**src/rtl/tanh_segment_fetch.sv**
```systemverilog
`default_nettype none
// ============================================================================
// Module      : tanh_segment_fetch
// Description : Two-stage valid/ready feeder for the LSTM tanh piecewise-
//               linear interpolator. It splits a Q4.4 sample into a segment
//               index and a fraction, looks up the segment endpoints in a
//               17-entry tanh table, and flags the last sample of each vector.
// Revision    : 1.0 - initial release
// ============================================================================
module tanh_segment_fetch #(
  parameter int VEC_LEN = 16,
  parameter int CNT_W   = 8
) (
  input  logic              clk,
  input  logic              rst_n,
  input  logic              in_valid,
  output logic              in_ready,
  input  logic signed [7:0] x,
  output logic              out_valid,
  input  logic              out_ready,
  output logic signed [7:0] base,
  output logic signed [7:0] next_data,
  output logic signed [7:0] change,
  output logic signed [7:0] remaining,
  output logic              out_last
);

  localparam logic [CNT_W-1:0] LAST_CNT = CNT_W'(VEC_LEN - 1);
  localparam logic [CNT_W-1:0] CNT_ONE  = CNT_W'(1);

  // tanh(i-8) * 16, rounded; the table saturates at +/-16 outside +/-3
  function automatic logic signed [7:0] tanh_table(input logic [4:0] i);
    logic signed [7:0] v;
    case (i)
      5'd6:    v = -8'sd15;
      5'd7:    v = -8'sd12;
      5'd8:    v = 8'sd0;
      5'd9:    v = 8'sd12;
      5'd10:   v = 8'sd15;
      default: v = (i < 5'd6) ? -8'sd16 : 8'sd16;
    endcase
    return v;
  endfunction

  logic             advance;
  logic             s1_valid;
  logic [4:0]       s1_idx;
  logic [3:0]       s1_frac;
  logic [4:0]       idx_in;
  logic [4:0]       idx_next;
  logic signed [7:0] t_lo;
  logic signed [7:0] t_hi;
  logic [CNT_W-1:0] cnt;
  logic             out_fire;

  // One global enable: both stages move whenever the output slot is free
  assign advance  = !out_valid || out_ready;
  assign in_ready = advance;

  // Adding 8 to a 4-bit two's-complement integer is a flip of its sign bit
  assign idx_in   = {1'b0, ~x[7], x[6:4]};
  assign idx_next = s1_idx + 5'd1;
  assign t_lo     = tanh_table(s1_idx);
  assign t_hi     = tanh_table(idx_next);

  assign out_fire = out_valid && out_ready;
  assign out_last = out_valid && (cnt == LAST_CNT);

  // Stage 1: capture the segment index and fraction of the incoming sample
  always_ff @(posedge clk or negedge rst_n) begin
    if (!rst_n) begin
      s1_valid <= 1'b0;
      s1_idx   <= '0;
      s1_frac  <= '0;
    end else if (advance) begin
      s1_valid <= in_valid;
      s1_idx   <= idx_in;
      s1_frac  <= x[3:0];
    end
  end

  // Stage 2: register the table endpoints, their difference and the fraction
  always_ff @(posedge clk or negedge rst_n) begin
    if (!rst_n) begin
      out_valid <= 1'b0;
      base      <= '0;
      next_data <= '0;
      change    <= '0;
      remaining <= '0;
    end else if (advance) begin
      out_valid <= s1_valid;
      base      <= t_lo;
      next_data <= t_hi;
      change    <= t_hi - t_lo;
      remaining <= {4'b0000, s1_frac};
    end
  end

  // Per-vector sample counter, advanced only by completed output handshakes
  always_ff @(posedge clk or negedge rst_n) begin
    if (!rst_n) begin
      cnt <= '0;
    end else if (out_fire) begin
      if (cnt == LAST_CNT) begin
        cnt <= '0;
      end else begin
        cnt <= cnt + CNT_ONE;
      end
    end
  end

endmodule
`default_nettype wire

```
**config.mk**
```make
export PLATFORM = ihp-sg13g2
export DESIGN_NAME = tanh_segment_fetch
export DESIGN_NICKNAME = d
export VERILOG_FILES = /design/src/rtl/tanh_segment_fetch.sv
export SDC_FILE = /design/constraint.sdc
export NUM_CORES = 1
export LEC_CHECK = 0
export BUFFER_PORTS_ARGS = -buffer_cell sg13g2_buf_2
export CORE_UTILIZATION = 40
export CTS_BUF_LIST = sg13g2_buf_16
export CTS_CLUSTER_DIAMETER = 150
export DETAILED_ROUTE_END_ITERATION = 7
export MAX_ROUTING_LAYER = Metal4
export PLACE_DENSITY_LB_ADDON = 0.2
export SYNTH_ARGS = -nofsm -noshare
export SYNTH_HDL_FRONTEND = slang
export SYNTH_SLANG_ARGS = --single-unit
```
**constraint.sdc**
```tcl
create_clock -name clk -period 1.9 [get_ports clk]
set_clock_uncertainty 0.2 [all_clocks]
set_input_delay 0.285 -clock clk [delete_from_list [all_inputs] [get_ports clk]]
set_output_delay 0.285 -clock clk [all_outputs]
set_load 0.01 [all_outputs]
```
==> results.json, run 1 <==
{
  "vdd_drop_max_mv": 4.064,
  "cts_root_buffer": "buf_16",
  "wl_metal2_um": 2633,
  "period_share_pct": 71.95,
  "areaGrowthSynthToFinish_pct": 26.33,
  "syn_inst": 147,
  "p_per_area_nw_per_um2": 674.4,
  "hpwl_um": 3884,
  "cts_tree": "done",
  "p_leak_nw": 232.8,
  "period_minus_slack_ns": 1.367,
  "dr_wl_metal3_um": 2192,
  "num_vias": 1118,
  "wirelength_um": 4852,
  "n_antenna_cell": 0,
  "cts.sink_count": 37,
  "min_to": "s1_idx[3]",
  "crit_type": "flip-flop to output pin",
  "holdPathStages": 2,
  "grt_pass1_vias": 1244,
  "layout_common_cells": "39 x buf_2, 37 x dfrbpq_1, 13 x inv_1",
  "cap_viol_max_count": 0,
  "io_buffers": 38,
  "cts_made_buffers": 9,
  "drive_gt1_share_pct": 25.63,
  "r2r_cells": 5,
  "slew_viol_final": 0,
  "arrival_ns": 0.88,
  "worst_pin_slew_ns": 0.2637,
  "yosysTopAreaCell": "dfrbpq_1",
  "synth_ff_type": "dfrbpq_1",
  "synthTopCellsByArea": "dfrbpq_1 62%, mux2_1 7.4%, o21ai_1 3.7%, buf_1 3.2%, xnor2_1 3.0%",
  "finalSetupViolCount": 0,
  "cts.repair.resized": 0,
  "cp-start-kind": "flip-flop",
  "dieArea_um2": 14540,
  "wl_metal4_um": 25,
  "remaining_drc_errors": 0,
  "drv_fanout": 0,
  "worstHoldPathType": "input port to flip-flop",
  "htreeDepth": 3,
  "end_kind": "output pin",
  "grt_pass1_wl_um": 7833,
  "grt_max_degree": 9,
  "viasPerCell": 5.618,
  "grt_antenna_before_repair": 0,
  "start_util_pct": 41.45,
  "r2r-start": "out_valid",
  "ys_seq_area_share_pct": 61.90,
  "clkTransAtPathRegs_ns": 0.02,
  "synth_top_area_share_pct": 61.90,
  "die_h_um": 120.6,
  "dr.pass1.iters": 4,
  "worstHoldStart": "x[7]",
  "clk_latency_ns": 0.16,
  "ys_ff_latch": 37,
  "synth_area_per_cell_um2": 19.92,
  "finalHoldViolCount": 0,
  "timing.fmax_mhz": 731.5,
  "drt_iter0_markers": 83,
  "track_usage_pct": 6.983,
  "postCtsSetupBuffers": 0,
  "ctsHoldBuffers": 0,
  "die_w_um": 120.6,
  "rows": 22,
  "routedWlPerCell_um": 24.38,
  "synth_area_um2": 2928,
  "nWellTaps": 0,
  "yosysWarningCount": 1,
  "r2r_slack_ns": 0.72,
  "rsz0062_at_grt": "no",
  "clockBufferDepth": 2,
  "io_pins": 47,
  "placedCellCount": 187,
  "core_um2": 7065,
  "max_slew_margin_pct": 89.48,
  "r2r-end": "next_data[1]",
  "status": "complete, no violations",
  "layout_commonest_cell": "buf_2",
  "cp_max_fo": 5,
  "detail-route-antenna-nets": 0,
  "synthDistinctLibCells": 25,
  "layout.nets": 210,
  "stdcell_count": 199,
  "crit_required_ns": 1.41,
  "setup_tns_ns": 0,
  "overflow": 0,
  "n_fill_cell": 412,
  "gp_congestion": 0.6315
}
cells in the mapped netlist (2+ instances only):
| library cell | instances |
|---|---|
| buf_2 | 4 |
| nor2b_1 | 4 |
| a21oi_1 | 6 |
| and2_1 | 4 |
| and4_1 | 2 |
| xor2_1 | 2 |
| mux2_1 | 12 |
| nand3_1 | 8 |
| buf_1 | 13 |
| nand2_1 | 6 |
| o21ai_1 | 12 |
| a22oi_1 | 4 |
| inv_1 | 10 |
| nand4_1 | 3 |
| nor2b_2 | 2 |
| dfrbpq_1 | 37 |
| nor2_1 | 5 |
| xnor2_1 | 6 |
worst max-delay path by stage:
stage	startpoint	end	slack (ns)
2_1_floorplan	cnt[0]	out_last	0.82
3_3_place_gp	out_ready	base[0]	0.68
3_5_place_dp	out_ready	next_data[1]	0.64
4_1_cts	cnt[0]	out_last	0.51
5_1_grt	cnt[0]	out_last	0.46
6_report	cnt[0]	out_last	0.53
kinds of logic (layout without fill, tap and decap cells):
logic type	after synthesis	count (layout)	synth area share (%)
flops	37	37	61.90
simple gates	36	36	11.28
buf+inv	29	74	7.187
compound gates	24	24	7.988
mux	12	12	7.435
xor+xnor	8	8	3.966
other cells	1	8	0.2478
power by group:
group / switching, mW / internal [mW]
logic: 0.132 / 0.136
clock network: 0.248 / 0.691
registers: 0.0638 / 1.22
critical path, cell delays in order (launching register included):
cell	delay, ns
dfrbpq_1	0.23
and4_1	0.23
and4_1	0.18
buf_2	0.08
layout make-up:
type	count	area, µm²	area share [%]
clock buffers	9	408.2	11.03
clock inverters	3	16.33	0.4414
inverters	11	65.32	1.766
multi-input cells	80	898.1	24.28
flip-flops and latches	37	1813	48.99
tie cells	8	58.06	1.569
repair buffers	51	440.9	11.92
sequential cells by signal, summed over array words and instances, names as in the netlist:
signal and count:
s1_frac 4, s1_valid 1, s1_idx 4, remaining 4, out_valid 1, base 6
cnt 8, next_data 6, change 3
metal layers:
layer / track usage, % / share of wire (%) / up-vias
Metal1: - / - / 605
Metal4: 0 / 0.52 / 0
Metal5: - / 0 / -
Metal2: 12.60 / 54 / 505
Metal3: 8.021 / 45 / 8
per-stage QoR:
step | setup WS [ns] | power [mW] | cell area (µm²) | hold WS (ns) | utilization [%]
floorplan | 0.8226 | 1.447 | 2979 | 0.05904 | -
global placement | 0.6796 | 1.559 | 3275 | 0.07062 | 46.35
detailed placement | 0.6427 | 1.567 | 3275 | 0.07809 | 46.35
CTS | 0.5147 | 2.517 | 3700 | 0.07031 | 52.36
global route | 0.4601 | 2.587 | 3700 | 0.06985 | 52.36
finish | 0.5329 | 2.495 | 3700 | 0.07462 | 52.36
No activity file was read; power rests on OpenSTA's default activity.
==> run 2: changes to the inputs <==
Settings changed: ABC_AREA set to 1.
Clock period 1.9 ns to 1.4 ns, I/O delays scaled along.
==> results.json, run 2 <==
{
  "reg_top3": "cnt: 8 flops, base: 6 flops, next_data: 6 flops",
  "synth_commonest_cells": "37 x dfrbpq_1, 22 x nand2_1, 20 x inv_1",
  "finalSetupViolCount": 0,
  "arrival_ns": 0.80,
  "clkTransAtPathRegs_ns": 0.02,
  "cts.repair.resized": 0,
  "grt_pass1_wl_um": 8049,
  "worst_pin_slew_ns": 0.2235,
  "n_fill_cell": 403,
  "overflow": 0,
  "finalHoldViolCount": 0,
  "nWellTaps": 0,
  "synth_area_um2": 3010,
  "end_kind": "output pin",
  "clockBufferDepth": 2,
  "htreeDepth": 3,
  "viasPerCell": 5.320,
  "p_per_area_nw_per_um2": 923.7,
  "whs_ns": 0.02734,
  "die_w_um": 121.8,
  "detail-route-antenna-nets": 0,
  "worstHoldPathType": "input port to flip-flop",
  "timing.fmax_mhz": 826.7,
  "drt_iter0_markers": 86,
  "design_area_um2": 3807,
  "gp_congestion": 0.6791,
  "yosysTopAreaCell": "dfrbpq_1",
  "hpwl_um": 3935,
  "layout_commonest_cell": "buf_2",
  "final_core_util_pct": 52.98,
  "track_usage_pct": 7.129,
  "dr.pass1.iters": 4,
  "yosysWarningCount": 1,
  "grt_antenna_before_repair": 0,
  "grt_max_degree": 9,
  "die_h_um": 121.8,
  "largest_reg_flops": 8,
  "synth_area_per_cell_um2": 17.50,
  "synth_top_area_share_pct": 60.22,
  "cap_viol_max_count": 0,
  "crit_type": "flip-flop to output pin",
  "cp_max_fo": 2,
  "cts.sink_count": 37,
  "core_um2": 7185,
  "clk_latency_ns": 0.16,
  "crit_required_ns": 0.99,
  "areaGrowthSynthToFinish_pct": 26.46,
  "synth_ff_type": "dfrbpq_1",
  "p_leak_nw": 237.1,
  "cp-start-kind": "flip-flop",
  "slew_viol_final": 0,
  "max_slew_margin_pct": 91.09,
  "ys_ff_latch": 37,
  "synthTopCellsByArea": "dfrbpq_1 60%, nand2_1 5.3%, o21ai_1 3.9%, inv_1 3.6%, a21oi_1 3.3%",
  "cts_tree": "done",
  "placedCellCount": 212,
  "dieArea_um2": 14820,
  "status": "complete, no violations",
  "setup_tns_ns": 0,
  "io_buffers": 38,
  "remaining_drc_errors": 0,
  "cts_made_buffers": 9,
  "stdcell_count": 225,
  "ys_seq_area_share_pct": 60.22,
  "io_pins": 47,
  "drv_fanout": 0,
  "period_minus_slack_ns": 1.210,
  "placedInstanceArea_um2": 3366,
  "routedWlPerCell_um": 22.40,
  "cts_root_buffer": "buf_16",
  "grt_pass1_vias": 1311,
  "period_share_pct": 86.41,
  "layout_common_cells": "42 x buf_2, 37 x dfrbpq_1, 23 x inv_1, 22 x nand2_1, 13 x o21ai_1",
  "rsz0062_at_grt": "no",
  "wirelength_um": 5039,
  "num_vias": 1197,
  "vdd_drop_max_mv": 4.703,
  "layout.nets": 236,
  "n_antenna_cell": 0,
  "rows": 22,
  "syn_inst": 172,
  "synthDistinctLibCells": 26,
  "start_util_pct": 41.89,
  "post-synth-top-count-cell": "dfrbpq_1",
  "largest-register": "cnt",
  "drive_gt1_share_pct": 28.00
}
[run 2: cell types whose count changed in the layout (fill, tap and decap cells not counted), sizes merged, moves of 3 or more]
cell	before	now
mux2	12	3
nor2b	6	2
a21oi	6	11
nand3	8	11
nor2	5	14
and2	4	0
nand2	6	24
inv	14	27
[run 2: path summary, 6_finish.rpt]
path	cells past startpoint	slack (ns)	from	to
setup / recovery	4	0.19	cnt[6]	out_last
hold / removal	3	0.03	x[0]	s1_frac[0]
setup reg to reg	6	0.22	out_valid	s1_idx[0]
hold reg to reg	2	0.09	s1_valid	out_valid
max in group asynchronous	3	0.58	rst_n	remaining[0]
min in group asynchronous	1	0.10	rst_n	s1_frac[2]
[run 2: through the flow]
stage                     worst slack [ns]  power (mW)
after floorplan                     0.4314       2.075
final                               0.1903       3.516
after CTS                           0.1864       3.541
after detailed placement            0.1916       2.248
after global placement              0.2334       2.228
after global routing                0.1046       3.646
[run 2: cells by family after synthesis]
| kind of cell | count (synthesis) | share of synthesized area (%) |
|---|---|---|
| XOR/XNOR | 6 | 2.893 |
| multiplexers | 3 | 1.808 |
| AO/OA/AOI/OAI | 26 | 7.954 |
| other | 1 | 0.2411 |
| AND/OR/NAND/NOR | 57 | 15.91 |
| flip-flops | 37 | 60.22 |
| buffers and inverters | 42 | 10.97 |
[run 2: timing repair]
| action | 4_1_cts | 5_1_grt |
|---|---|---|
| setup buffers | 0 | 0 |
| hold buffers | 1 | 0 |
| hold endpoints to repair | 1 | 0 |
[run 2: cell type report]
type	count	area (µm²)	share of cell area, %
clock buffers	9	408.2	10.72
clock inverters	3	16.33	0.4290
inverters	24	156.0	4.099
multi-input cells	92	860.0	22.59
flip-flops and latches	37	1813	47.62
tie cells	8	58.06	1.525
repair buffers	52	495.3	13.01
[run 2: worst max-delay path, stage by stage (launching register included)]
cell      delay (ns)
dfrbpq_1        0.17
inv_1           0.06
nand4_1         0.14
nor4_1          0.14
buf_2           0.13
[run 2: power breakdown]
group	internal, mW	total, mW	switching (mW)
Clock	0.938	1.28	0.341
Sequential	1.71	1.80	0.0917
Combinational	0.195	0.433	0.238
[run 2: per-layer routing]
metal	global-route usage, %	vias to the layer above	routed length, µm
Metal1	-	662	-
Metal2	13.02	529	2694
Metal3	8.007	6	2320
Metal4	0.09646	0	24
Metal5	-	-	0
==> run 3: changes to the inputs <==
Settings changed: PLACE_DENSITY_LB_ADDON 0.2 to not set.
==> results.json, run 3 (synthesis gave the netlist of run 2 again) <==
{
  "whs_ns": 0.02753,
  "max_slew_margin_pct": 90.35,
  "nWellTaps": 0,
  "layout_commonest_cell": "buf_2",
  "wl_metal2_um": 2721,
  "placedCellCount": 215,
  "cp-start-kind": "flip-flop",
  "regArea_um2": 1813,
  "worst_pin_slew_ns": 0.2419,
  "routedWlPerCell_um": 21.92,
  "drv_fanout": 0,
  "ctsHoldBuffers": 1,
  "io_pins": 47,
  "slew_viol_final": 0,
  "num_vias": 1177,
  "layout_common_cells": "40 x buf_2, 37 x dfrbpq_1, 23 x inv_1, 22 x nand2_1, 13 x o21ai_1",
  "track_usage_pct": 7.061,
  "finalSetupViolCount": 0,
  "cts.sink_count": 37,
  "final_core_util_pct": 53.11,
  "period_share_pct": 91.22,
  "hpwl_um": 3901,
  "startpoint": "out_valid",
  "htreeDepth": 3,
  "crit_required_ns": 0.99,
  "stdcell_count": 228,
  "detail-route-antenna-nets": 0,
  "cts_made_buffers": 9,
  "clockBufferDepth": 2,
  "largest-register": "cnt",
  "start_util_pct": 41.89,
  "drive_gt1_share_pct": 26.75,
  "grt_pass1_vias": 1281,
  "io_buffers": 38,
  "reg_top3": "cnt: 8 flops, base: 6 flops, next_data: 6 flops",
  "grt_pass1_wl_um": 7934,
  "gp_congestion": 0.5871,
  "r2r-start": "out_valid",
  "core_um2": 7185,
  "setup_tns_ns": 0,
  "cts_tree": "done",
  "remaining_drc_errors": 0,
  "placedInstanceArea_um2": 3375,
  "multiInputGateArea_um2": 860.0,
  "cts.repair.resized": 0,
  "dr_wl_metal3_um": 2200,
  "largest_reg_flops": 8,
  "dieArea_um2": 14820,
  "rows": 22,
  "vdd_drop_max_mv": 4.375,
  "worstHoldStart": "x[2]",
  "cp_max_fo": 7,
  "cts_root_buffer": "buf_16",
  "n_antenna_cell": 0,
  "n_fill_cell": 406,
  "status": "complete, no violations",
  "wirelength_um": 4997,
  "areaGrowthSynthToFinish_pct": 26.76,
  "worstHoldPathType": "input port to flip-flop",
  "design_area_um2": 3816,
  "drt_iter0_markers": 41,
  "viasPerCell": 5.162,
  "postCtsSetupBuffers": 0,
  "period_minus_slack_ns": 1.277,
  "p_per_area_nw_per_um2": 921.3,
  "finalHoldViolCount": 0,
  "cap_viol_max_count": 0,
  "layout.nets": 239,
  "timing.fmax_mhz": 783.0,
  "wl_metal4_um": 75,
  "clkTransAtPathRegs_ns": 0.02,
  "die_w_um": 121.8,
  "arrival_ns": 0.87,
  "grt_antenna_before_repair": 0,
  "end_kind": "output pin",
  "p_leak_nw": 237.4,
  "dr.pass1.iters": 4,
  "clk_latency_ns": 0.16,
  "crit_type": "flip-flop to output pin",
  "die_h_um": 121.8,
  "rsz0062_at_grt": "no",
  "grt_max_degree": 9,
  "overflow": 0
}
## run 3: cell count changes in the layout (fill, tap and decap cells not counted), sizes merged
cell	change
buf	+3
## run 3: stage by stage
step | setup slack [ns] | power (mW)
after CTS | 0.1017 | 3.553
after global routing | 0.05160 | 3.660
after detailed placement | 0.1863 | 2.246
after floorplan | 0.4314 | 2.075
final | 0.1229 | 3.516
after global placement | 0.2047 | 2.238
## run 3: final timing paths
path                           endpoint  slack [ns]  depth (start not counted)
setup / recovery               in_ready        0.12                          5
hold / removal               s1_frac[2]        0.03                          3
setup reg to reg           next_data[2]        0.21                          6
hold reg to reg              s1_frac[2]        0.09                          2
max in group asynchronous    s1_frac[3]        0.54                          3
min in group asynchronous  next_data[1]        0.09                          1
## run 3: power by group
part	switching (mW)	internal (mW)	total, mW
registers	0.0911	1.71	1.80
logic	0.233	0.194	0.427
clock network	0.346	0.938	1.28
total	0.671	2.84	3.52
## run 3: worst max-delay path, stage by stage (launching register included)
cell      delay (ns)
dfrbpq_1        0.22
inv_4           0.04
nor2_2          0.20
inv_8           0.06
buf_1           0.09
buf_2           0.09
## run 3: layout make-up
class | count | area share [%]
flip-flops and latches | 37 | 47.50
multi-input cells | 92 | 22.54
repair buffers | 55 | 13.22
clock buffers | 9 | 10.70
inverters | 24 | 4.089
tie cells | 8 | 1.522
clock inverters | 3 | 0.4280
## run 3: layer usage
metal   share of wire [%]  track usage, %
Metal2                 54           12.83
Metal3                 44           8.057
Metal4                1.5               0
Metal5                  0               -
